$ cat src/rtl/mips_id_decq.sv
// Decode queue between IF and EX: decodes each instruction at enqueue, buffers the
// decoded records in a DEPTH-entry FIFO and presents the oldest one over valid/ready.
module mips_id_decq #(
    parameter int unsigned DEPTH  = 4,
    parameter int unsigned ADDR_W = 32,
    parameter bit          BYPASS = 1'b1
) (
    input  logic                       clk,
    input  logic                       rst,
    input  logic                       flush,
    input  logic                       in_valid,
    output logic                       in_ready,
    input  logic [31:0]                in_inst,
    input  logic [ADDR_W-1:0]          in_pc_incr,
    output logic                       out_valid,
    input  logic                       out_ready,
    output logic [31:0]                out_inst,
    output logic [ADDR_W-1:0]          out_pc_incr,
    output logic [4:0]                 out_rs_idx,
    output logic [4:0]                 out_rt_idx,
    output logic [4:0]                 out_dst_idx,
    output logic                       out_dst_wen,
    output logic [ADDR_W-1:0]          out_imm,
    output logic                       out_bjp,
    output logic                       out_lsu,
    output logic [$clog2(DEPTH):0]     count
);

    localparam int unsigned IDX_W = $clog2(DEPTH);
    localparam int unsigned PTR_W = IDX_W + 1;

    typedef struct packed {
        logic [31:0]       inst;
        logic [ADDR_W-1:0] pc_incr;
        logic [4:0]        rs;
        logic [4:0]        rt;
        logic [4:0]        dst;
        logic              wen;
        logic [ADDR_W-1:0] imm;
        logic              bjp;
        logic              lsu;
    } rec_t;

    // Full MIPS-I decode of one instruction into a queue record.
    function automatic rec_t decode(input logic [31:0] inst, input logic [ADDR_W-1:0] pc);
        rec_t       d;
        logic [5:0] op;
        logic [5:0] fn;
        logic       r_type, jr, jalr, op_imm, load, store, j, jal, branch, no_rd;
        op     = inst[31:26];
        fn     = inst[5:0];
        r_type = (op == 6'b000000);
        jr     = r_type && (fn == 6'b001000);
        jalr   = r_type && (fn == 6'b001001);
        op_imm = (op[5:3] == 3'b001);
        load   = (op[5:3] == 3'b100);
        store  = (op[5:3] == 3'b101);
        j      = (op == 6'b000010);
        jal    = (op == 6'b000011);
        branch = (op[5:3] == 3'b000) && !r_type && !j && !jal;
        // mult/div family and mthi/mtlo write HI/LO, not the register file
        no_rd  = jr || (fn[5:2] == 4'b0110) || (fn == 6'b010001) || (fn == 6'b010011);

        d         = '0;
        d.inst    = inst;
        d.pc_incr = pc;
        d.rs      = inst[25:21];
        d.rt      = inst[20:16];
        if (r_type && !no_rd) begin
            d.dst = inst[15:11];
        end else if (op_imm || load) begin
            d.dst = inst[20:16];
        end else if (jal) begin
            d.dst = 5'd31;
        end
        d.wen = (d.dst != 5'd0);

        if ((op_imm && !op[2]) || load || store) begin
            d.imm = {{(ADDR_W-16){inst[15]}}, inst[15:0]};
        end else if (op_imm && (op[2:0] != 3'b111)) begin
            d.imm = {{(ADDR_W-16){1'b0}}, inst[15:0]};
        end else if (op_imm) begin
            d.imm = {inst[15:0], {(ADDR_W-16){1'b0}}};
        end else if (branch) begin
            d.imm = {{(ADDR_W-18){inst[15]}}, inst[15:0], 2'b00};
        end else if (j || jal) begin
            d.imm = {pc[ADDR_W-1:ADDR_W-4], inst[25:0], 2'b00};
        end
        d.bjp = branch || j || jal || jr || jalr;
        d.lsu = load || store;
        return d;
    endfunction

    logic [PTR_W-1:0] wr_ptr_q, wr_ptr_d;
    logic [PTR_W-1:0] rd_ptr_q, rd_ptr_d;
    rec_t             mem_q [DEPTH];
    rec_t             in_rec;
    rec_t             head_rec;
    rec_t             out_rec;
    logic             empty, full, push, pop, bypass, wr_en, rd_adv;

    assign empty    = (wr_ptr_q == rd_ptr_q);
    assign full     = (wr_ptr_q[IDX_W-1:0] == rd_ptr_q[IDX_W-1:0]) &&
                      (wr_ptr_q[PTR_W-1] != rd_ptr_q[PTR_W-1]);
    assign in_ready = !full && !flush;
    assign push     = in_valid && in_ready;
    assign bypass   = BYPASS && empty && push;
    assign out_valid = !flush && (!empty || bypass);
    assign pop      = out_valid && out_ready;
    // A bypassed record consumed in the same cycle never occupies a slot
    assign wr_en    = push && !(bypass && out_ready);
    assign rd_adv   = pop && !empty;
    assign count    = wr_ptr_q - rd_ptr_q;

    assign in_rec   = decode(in_inst, in_pc_incr);
    assign head_rec = mem_q[rd_ptr_q[IDX_W-1:0]];

    always_comb begin
        out_rec = '0;
        if (!empty) begin
            out_rec = head_rec;
        end else if (bypass) begin
            out_rec = in_rec;
        end
    end

    assign out_inst    = out_rec.inst;
    assign out_pc_incr = out_rec.pc_incr;
    assign out_rs_idx  = out_rec.rs;
    assign out_rt_idx  = out_rec.rt;
    assign out_dst_idx = out_rec.dst;
    assign out_dst_wen = out_rec.wen;
    assign out_imm     = out_rec.imm;
    assign out_bjp     = out_rec.bjp;
    assign out_lsu     = out_rec.lsu;

    always_comb begin
        wr_ptr_d = wr_ptr_q;
        rd_ptr_d = rd_ptr_q;
        if (flush) begin
            wr_ptr_d = '0;
            rd_ptr_d = '0;
        end else begin
            if (wr_en) wr_ptr_d = wr_ptr_q + PTR_W'(1);
            if (rd_adv) rd_ptr_d = rd_ptr_q + PTR_W'(1);
        end
    end

    always_ff @(posedge clk or posedge rst) begin
        if (rst) begin
            wr_ptr_q <= '0;
            rd_ptr_q <= '0;
        end else begin
            wr_ptr_q <= wr_ptr_d;
            rd_ptr_q <= rd_ptr_d;
        end
    end

    always_ff @(posedge clk) begin
        if (wr_en) mem_q[wr_ptr_q[IDX_W-1:0]] <= in_rec;
    end

endmodule

$ cat config.mk
export PLATFORM = asap7
export DESIGN_NAME = mips_id_decq
export DESIGN_NICKNAME = d
export VERILOG_FILES = /design/src/rtl/mips_id_decq.sv
export SDC_FILE = /design/constraint.sdc
export NUM_CORES = 1
export LEC_CHECK = 0
export BUFFER_PORTS_ARGS = -buffer_cell BUFx2_ASAP7_75t_R
export CAP_MARGIN = 10
export CORE_MARGIN = 1
export CORE_UTILIZATION = 45
export CORNER = BC
export CTS_CLUSTER_SIZE = 30
export DETAILED_ROUTE_END_ITERATION = 8
export PLACE_DENSITY = 0.67
export SETUP_SLACK_MARGIN = 20.0
export SLEW_MARGIN = 25
export SYNTH_ARGS = -nofsm -noshare
export SYNTH_HDL_FRONTEND = slang
export SYNTH_SLANG_ARGS = --single-unit
$ cat constraint.sdc
# times in ps, capacitances in fF
create_clock -name clk -period 240 [get_ports clk]
set_clock_uncertainty 20 [all_clocks]
set_input_delay 12 -clock clk [delete_from_list [all_inputs] [get_ports clk]]
set_output_delay 12 -clock clk [all_outputs]
set_load 0.5 [all_outputs]
==> impl_metrics.tcl, run 1 <==
set metrics [dict create \
    routedWlPerCell_um 2.478 \
    seqPwrFrac_pct 40.8 \
    die_area_sq_um 785.8 \
    gr-usage-all-layers_pct 11.76 \
    hold_viol_final 0 \
    via_per_inst 7.457 \
    ys_top_cells_by_area "DFFHQNx1, AO21x1, NAND2x1" \
    final-setup-viol-count 540 \
    layout_setup_ws_ps -89.04 \
    critPathRequiredTime_ps 208 \
    vias 24670 \
    async_flop_share_pct 1.422 \
    slew_violations 0 \
    final_cell_mix "BUFx2, DFFHQNx1, AO21x1, NAND2x1, OA21x2" \
    crit_path_max_fanout 40 \
    antenna_left 0 \
    p_clk_share_pct 15.6 \
    totalWireLength_mm 8.197 \
    dr_wl_m3_mm 4.040 \
    hpwl_mm 4.994 \
    drive_gt1_share_pct 50.08 \
    p_comb_share_pct 43.7 \
    syn-cell-area_sq_um 305.0 \
    area_delta_synth_final_pct 25.61 \
    powerDensity_mw_per_mm2 34220 \
    grt_start_max_net_pins 80 \
    max_slew_margin_pct 62.17 \
    p_switching_mw 3.992 \
    insertion_delay_ps 78 \
    min_period_ps 329.0 \
    hold_end "rd_ptr_q[0]" \
    max_freq_mhz 3039 \
    period_share_pct 137.1 \
    diodes 0 \
    syn-instance-count 2466 \
    synth_cell_types 41 \
    drc 0 \
    grt-ovfl-total 0 \
    wirelength_m2_mm 3.109 \
    ys.flop_type "DFFHQNx1" \
    synth.avg_cell_area_sq_um 0.1237 \
    fill_cells 3256 \
    rows 96 \
    crit_path_start_kind "flop" \
    chipWidth_um 28.03 \
    coreArea_sq_um 673.2 \
    maxCapViolCount 0 \
    start_util_pct 45.30 \
    synth_top_area_share_pct 39.78 \
    ir_drop_v 0.01082 \
    p_sw_share_pct 30.45 \
    detailedPlace.worstSlack_ps -12.13 \
    leakage_nw 277.0 \
    port_buffers 187 \
    grt_pass1_vias 21980 \
    hold_path_class "in2reg" \
    final_common_cell "BUFx2" \
    clock-sinks 422 \
    worst_setup_path_end_kind "primary output" \
    r2r_cells 10 \
    ys_warn_count 1 \
    ys_seq_area_share_pct 40.52 \
    wl_m4_um 855 \
    cts.root.buffer_cell "BUFx8" \
    rr_startpoint "rd_ptr_q[0]" \
    intPower_mw 9.117 \
    gp_congestion 0.5749 \
    rsz0062_at_grt "yes" \
    nets 3121 \
    hold_depth 8 \
    status "finished with violations" \
    r2r_slack_ps -51 \
    hp-start "flush" \
    worst_pin_slew_ps 121.1 \
    io_pins 188 \
    cts_tree "built" \
    first_pass_iters 5 \
    arrival_ps 297 \
    fin_setup_tns_ps -25570 \
    numCtsBuffers 23 \
    drt-initial-drc-count 422 \
    ys_ff_latch 422 \
    violations "negative setup slack" \
    grt_pass1_wl_mm 12.03 \
    yosysTopAreaCell "DFFHQNx1" \
    rr_endpoint "mem_q[3][110]" \
    cts_buffer_depth 3 \
    die_h_um 28.03 \
    cts_max_level 1 \
    path_clk_slew_ps 26 \
    path_class "reg2out" \
]
## how the worst max path moves through the flow
stage,from,endpoint,cells after the start
floorplan,rd_ptr_q[1],mem_q[2][109],9
global placement,rd_ptr_q[0],rd_ptr_q[2],7
detailed placement,rd_ptr_q[0],rd_ptr_q[2],7
CTS,rd_ptr_q[0],out_rs_idx[0],8
global route,rd_ptr_q[0],out_inst[19],9
finish,rd_ptr_q[0],out_dst_idx[2],6
## synthesized netlist by cell type, drive strengths merged, types with 2 or more instances
cell	instances
DFFASRHQN	6
AO222	2
AO21	392
BUF	224
DFFHQN	416
NOR3	2
INV	229
OR3	3
AO221	2
AO32	18
AND4	4
NOR2	161
OA211	208
AND2	145
XNOR2	8
OR2	8
AND3	10
OA21	243
AO22	14
OAI21	16
NAND2	343
OR4	6
## final cells by class
| cell class | instances | area (sq um) | area share [%] |
|---|---|---|---|
| Tie cell | 6 | 0.2624 | 0.06851 |
| Sequential cell | 422 | 123.6 | 32.26 |
| Clock buffer | 35 | 9.069 | 2.367 |
| Tap cell | 241 | 7.028 | 1.835 |
| Inverter | 229 | 10.10 | 2.638 |
| Clock inverter | 6 | 0.5103 | 0.1332 |
| Timing Repair Buffer | 779 | 73.44 | 19.17 |
| Multi-Input combinational cell | 1590 | 159.1 | 41.53 |
## through the flow
| step | area [sq um] | instances | power, mW | hold WS (ps) | util [%] |
|---|---|---|---|---|---|
| after floorplan | 315.2 | 2471 | 9.431 | -10.38 | - |
| after global routing | 383.1 | 3308 | 13.46 | 0.3788 | 56.90 |
| after detailed placement | 330.8 | 2830 | 10.34 | 0.8116 | 49.14 |
| after global placement | 330.8 | 2830 | 10.28 | 1.144 | 49.14 |
| final | 383.1 | 3308 | 13.11 | 0.5566 | 56.90 |
| after CTS | 374.2 | 3269 | 12.72 | 0.09239 | 55.59 |
## critical path, stage by stage (launching register included)
cell         delay (ps)
DFFASRHQNx1          50
BUFx6f               20
BUFx24               20
OA211x2              43
OA21x2               18
AO21x1               18
BUFx3                14
## per-layer routing
metal | global-route usage [%] | vias up | share of wire [%]
M1 | - | 9321 | -
M2 | 28.31 | 13530 | 38
M3 | 24.63 | 1634 | 49
M4 | 2.028 | 179 | 10
M5 | 1.978 | 0 | 2.3
M6 | 0 | 0 | 0
M7 | 0 | - | 0
## power by group through the flow
stage               clock network, mW  logic (mW)  registers, mW
floorplan                           0        4.08           5.35
finish                           2.04        5.72           5.35
detailed placement                  0        4.93           5.41
CTS                              2.04        5.36           5.32
global route                     2.11        5.96           5.40
global placement                    0        4.88           5.39
## kinds of logic (layout without fill, tap and decap cells)
family | Yosys count | after routing | share of synthesized area, %
AO/OA/AOI/OAI | 897 | 897 | 29.57
XOR/XNOR | 9 | 9 | 0.4829
adder cells (fa/ha/maj) | 1 | 1 | 0.06693
buffers and inverters | 453 | 1049 | 9.590
flip-flops | 422 | 422 | 40.52
other | 1 | 6 | 0.01434
AND/OR/NAND/NOR | 683 | 683 | 19.75
## flip-flops by register name, indices dropped and copies added, names as in the netlist
name      flops
rd_ptr_q      3
mem_q       416
wr_ptr_q      3
## what timing repair did
action,in CTS,in global routing
hold buffers,379,3
pin swaps,21,36
setup endpoints to repair,538,540
endpoints found under the hold margin,428,3
gates resized for setup,117,113
setup buffers,8,19
gates cloned,11,17
No activity file was read; power rests on OpenSTA's default activity.
==> run 2, diff against run 1 <==
Settings changed: TNS_END_PERCENT set to 50.
==> impl_metrics.tcl, run 2 (synthesized netlist as in run 1, its figures left out) <==
set metrics [dict create \
    status "finished with violations" \
    violations "negative setup slack" \
    worst_setup_path_end_kind "primary output" \
    cts_max_level 1 \
    hold_path_class "in2reg" \
    startpoint "rd_ptr_q[0]" \
    routedWlPerCell_um 2.598 \
    maxCapViolCount 0 \
    r2r_slack_ps -41 \
    slew_violations 0 \
    critPathRequiredTime_ps 208 \
    gr-usage-all-layers_pct 12.34 \
    drc 0 \
    grt_start_max_net_pins 85 \
    final_common_cell "BUFx2" \
    final-setup-viol-count 538 \
    area_delta_synth_final_pct 30.15 \
    dp_cells 2815 \
    rr_startpoint "rd_ptr_q[1]" \
    arrival_ps 334 \
    port_buffers 187 \
    period_share_pct 152.7 \
    grt-ovfl-total 0 \
    fill_cells 3240 \
    leakage_nw 295.5 \
    crit_path_start_kind "flop" \
    cts.root.buffer_cell "BUFx8" \
    grt_pass1_wl_mm 12.56 \
    final_cell_mix "BUFx2, DFFHQNx1, AO21x1, NAND2x1, OA21x2" \
    hpwl_mm 5.039 \
    vias 25330 \
    drt-initial-drc-count 555 \
    clock-sinks 422 \
    powerDensity_mw_per_mm2 33370 \
    die_area_sq_um 785.8 \
    path_class "reg2out" \
    die_h_um 28.03 \
    grt_pass1_vias 22560 \
    path_clk_slew_ps 21 \
    gp_congestion 0.5611 \
    r2r_cells 11 \
    p_switching_mw 4.097 \
    ir_drop_v 0.01292 \
    rr_endpoint "mem_q[3][84]" \
    fin_setup_tns_ps -21307 \
    max_freq_mhz 2729 \
    coreArea_sq_um 673.2 \
    drive_gt1_share_pct 53.15 \
    via_per_inst 7.545 \
    max_slew_margin_pct 39.10 \
    p_clk_share_pct 15.3 \
    largest_reg_flops 416 \
    power_mw 13.25 \
    first_pass_iters 4 \
    chipWidth_um 28.03 \
    intPower_mw 9.150 \
    seqPwrFrac_pct 41.1 \
    layout_setup_ws_ps -126.4 \
    numCtsBuffers 23 \
    worstSetupEndpoint "out_pc_incr[16]" \
    antenna_left 0 \
    crit_path_max_fanout 84 \
    totalWireLength_mm 8.722 \
    start_util_pct 45.30 \
    cts_tree "built" \
    hold_viol_final 0 \
    rsz0062_at_grt "yes" \
    insertion_delay_ps 74 \
    io_pins 188 \
    diodes 0 \
    rows 96 \
    p_sw_share_pct 30.93 \
    cts_buffer_depth 3 \
    worst_pin_slew_ps 194.9 \
    nets 3170 \
    min_period_ps 366.4 \
    final_cells 3357 \
    p_comb_share_pct 43.7 \
]
==> run 2: worst min-delay path by stage <==
stage,startpoint,to,slack (ps),cells past startpoint
3_5_place_dp,rst,wr_ptr_q[2],4,2
2_1_floorplan,rst,rd_ptr_q[0],-10,1
6_report,in_inst[29],mem_q[0][18],0.2,6
4_1_cts,in_pc_incr[30],mem_q[0][80],0.06,7
5_1_grt,in_inst[24],mem_q[3][106],0.2,7
3_3_place_gp,rst,wr_ptr_q[2],4,2
==> run 2: per-layer routing <==
| layer | track usage [%] | routed length (um) | vias up |
|---|---|---|---|
| M7 | 0 | 0 | - |
| M6 | 0 | 6 | 0 |
| M5 | 2.225 | 225 | 2 |
| M4 | 2.777 | 956 | 186 |
| M3 | 26.52 | 4462 | 1727 |
| M2 | 28.19 | 3071 | 13990 |
| M1 | - | - | 9422 |
==> run 2: power groups by stage <==
stage	Clock [mW]	Combinational, mW	Sequential [mW]
after detailed placement	0	4.85	5.39
after global routing	2.09	6.01	5.49
final	2.03	5.78	5.44
after CTS	2.02	5.41	5.35
after global placement	0	4.81	5.38
after floorplan	0	4.03	5.33
==> run 2: repair_timing <==
| item | 4_1_cts | 5_1_grt |
|---|---|---|
| endpoints found under the setup margin | 532 | 541 |
| cloned | 25 | 31 |
| hold buffers | 391 | 1 |
| setup buffers | 27 | 26 |
| endpoints found under the hold margin | 428 | 1 |
| gates resized for setup | 223 | 208 |
| pin swaps | 22 | 52 |
==> run 2: metrics by stage <==
step / worst slack, ps / area (sq um) / hold slack [ps] / util (%)
after floorplan: -6.768 / 311.5 / -10.38 / -
after global placement: -2.389 / 326.9 / 3.816 / 48.56
after detailed placement: -3.126 / 326.9 / 3.814 / 48.56
after CTS: -75.26 / 379.8 / 0.05720 / 56.42
after global routing: -115.9 / 396.9 / 0.1540 / 58.95
final: -126.4 / 396.9 / 0.2042 / 58.95
==> run 2: final cells by class <==
class | instances | area, sq um | area share (%)
Clock buffer | 38 | 9.113 | 2.296
Timing Repair Buffer | 827 | 82.80 | 20.86
Multi-Input combinational cell | 1591 | 163.7 | 41.24
Inverter | 229 | 10.12 | 2.549
Sequential cell | 422 | 123.6 | 31.14
Clock inverter | 3 | 0.3208 | 0.08081
Tap cell | 241 | 7.028 | 1.771
Tie cell | 6 | 0.2624 | 0.06612
==> run 2: critical path, cell delays in order (launching register included) <==
cell and delay, ps:
DFFASRHQNx1 51, BUFx6f 22, BUFx24 24, NAND2x1 33, OA211x2 24, OA21x2 17
AO21x1 14, BUFx3 14
==> run 3, diff against run 2 <==
Settings changed: PLACE_DENSITY 0.67 to not set.
Clock period 240 ps to 340 ps, I/O delays scaled along.
==> impl_metrics.tcl, run 3 (synthesized netlist as in run 1, its figures left out) <==
set metrics [dict create \
    status "finished with violations" \
    violations "negative setup slack" \
    final_cell_mix "BUFx2, DFFHQNx1, AO21x1, NAND2x1, OA21x2" \
    cts.root.buffer_cell "BUFx8" \
    path_clk_slew_ps 18 \
    start_util_pct 45.30 \
    arrival_ps 309 \
    vias 23970 \
    path_class "reg2out" \
    first_pass_iters 4 \
    critPathRequiredTime_ps 303 \
    grt-ovfl-total 0 \
    gp_congestion 0.5587 \
    cts_max_level 1 \
    worst_pin_slew_ps 135.1 \
    die_h_um 28.03 \
    hold_path_class "in2reg" \
    rsz0062_at_grt "yes" \
    grt_pass1_vias 21600 \
    multiInputGateArea_sq_um 154.9 \
    seqPwrFrac_pct 41.0 \
    cts_buffer_depth 3 \
    final-setup-viol-count 14 \
    nets 3062 \
    drc 0 \
    crit_path_start_kind "flop" \
    port_buffers 187 \
    numCtsBuffers 24 \
    drive_gt1_share_pct 47.76 \
    regArea_sq_um 123.6 \
    chipWidth_um 28.03 \
    ir_drop_v 0.007950 \
    max_slew_margin_pct 57.77 \
    largest_reg_flops 416 \
    antenna_left 0 \
    grt_pass1_wl_mm 11.86 \
    totalWireLength_mm 8.181 \
    period_share_pct 101.9 \
    drt-initial-drc-count 500 \
    gr-usage-all-layers_pct 11.66 \
    crit_path_max_fanout 38 \
    power_mw 9.164 \
    powerDensity_mw_per_mm2 24850 \
    final_common_cell "BUFx2" \
    worst_setup_path_end_kind "primary output" \
    rows 96 \
    io_pins 188 \
    fill_cells 3500 \
    intPower_mw 6.352 \
    area_delta_synth_final_pct 20.90 \
    maxCapViolCount 0 \
    detailedPlace.worstSlack_ps 62.53 \
    coreArea_sq_um 673.2 \
    fin_setup_tns_ps -38.90 \
    insertion_delay_ps 75 \
    die_area_sq_um 785.8 \
    grt_start_max_net_pins 92 \
    layout_setup_ws_ps -6.477 \
    p_clk_share_pct 15.7 \
    slew_violations 0 \
    min_period_ps 346.5 \
    routedWlPerCell_um 2.517 \
    clock-sinks 422 \
    diodes 0 \
    max_freq_mhz 2886 \
    p_sw_share_pct 30.68 \
    leakage_nw 255.8 \
    via_per_inst 7.375 \
    cts_tree "built" \
    hpwl_mm 4.446 \
    hold_viol_final 0 \
    p_switching_mw 2.811 \
    p_comb_share_pct 43.3 \
]
-- run 3: cell types whose count changed in the layout (fill, tap and decap cells not counted), moves of 11 or more --
cell and delta:
NOR2x1 +114, NOR2x2 -114, BUFx3 -90, BUFx2 +73, BUFx12f -47, AND2x2 +36, AND2x4 -36, BUFx6f -34
BUFx4 -11
-- run 3: routing by layer --
metal | up-vias | wire, um | track usage, % | share of wire (%)
M7 | - | 0 | 0 | 0
M6 | 0 | 0 | 0 | 0
M5 | 0 | 151 | 1.418 | 1.8
M4 | 155 | 716 | 2.286 | 8.8
M3 | 1286 | 4164 | 25.53 | 51
M2 | 13320 | 3148 | 26.97 | 38
M1 | 9205 | - | - | -
-- run 3: critical path, cell delays in order, from the launching register on --
cell         delay (ps)
DFFASRHQNx1          56
BUFx10               26
BUFx16f              18
OA211x2              44
OA21x2               18
AO21x1               18
BUFx2                15
-- run 3: stage by stage --
stage	util [%]	instance area, sq um	std cells	hold WS, ps
floorplan	-	305.2	2471	-5.382
global placement	46.61	313.8	2726	5.687
detailed placement	46.61	313.8	2726	5.822
CTS	53.45	359.8	3214	0.1102
global route	54.77	368.7	3250	0.2689
finish	54.77	368.7	3250	3.208
-- run 3: worst paths after layout --
check | from | to | slack [ps] | depth (start not counted)
worst max register to register | rd_ptr_q[1] | mem_q[3][100] | 20 | 9
max in group asynchronous | rst | rd_ptr_q[1] | 272 | 9
min in group asynchronous | rst | wr_ptr_q[0] | 8 | 9
worst min-delay path | in_inst[31] | mem_q[3][113] | 3 | 6
worst max-delay path | rd_ptr_q[0] | out_rt_idx[0] | -6 | 6
worst min register to register | mem_q[3][58] | mem_q[3][58] | 25 | 2
-- run 3: power groups by stage --
stage	combinational [mW]	clock, mW	sequential, mW
floorplan	2.80	0	3.75
global placement	3.29	0	3.78
detailed placement	3.31	0	3.79
CTS	3.69	1.45	3.72
global route	4.14	1.50	3.79
finish	3.97	1.44	3.75
-- run 3: area by class of cell --
class / instances / share of cell area (%)
Clock buffer: 36 / 2.384
Clock inverter: 7 / 0.3124
Inverter: 229 / 2.732
Multi-Input combinational cell: 1591 / 42.01
Sequential cell: 422 / 33.52
Tap cell: 241 / 1.906
Tie cell: 6 / 0.07118
Timing Repair Buffer: 718 / 17.07
-- run 3: timing repair --
action,CTS,global route
hold endpoints to repair,428,1
pin swaps,15,56
gates resized for setup,58,112
setup buffers,15,15
hold buffers,421,1
cloned,9,20
setup endpoints to repair,116,116
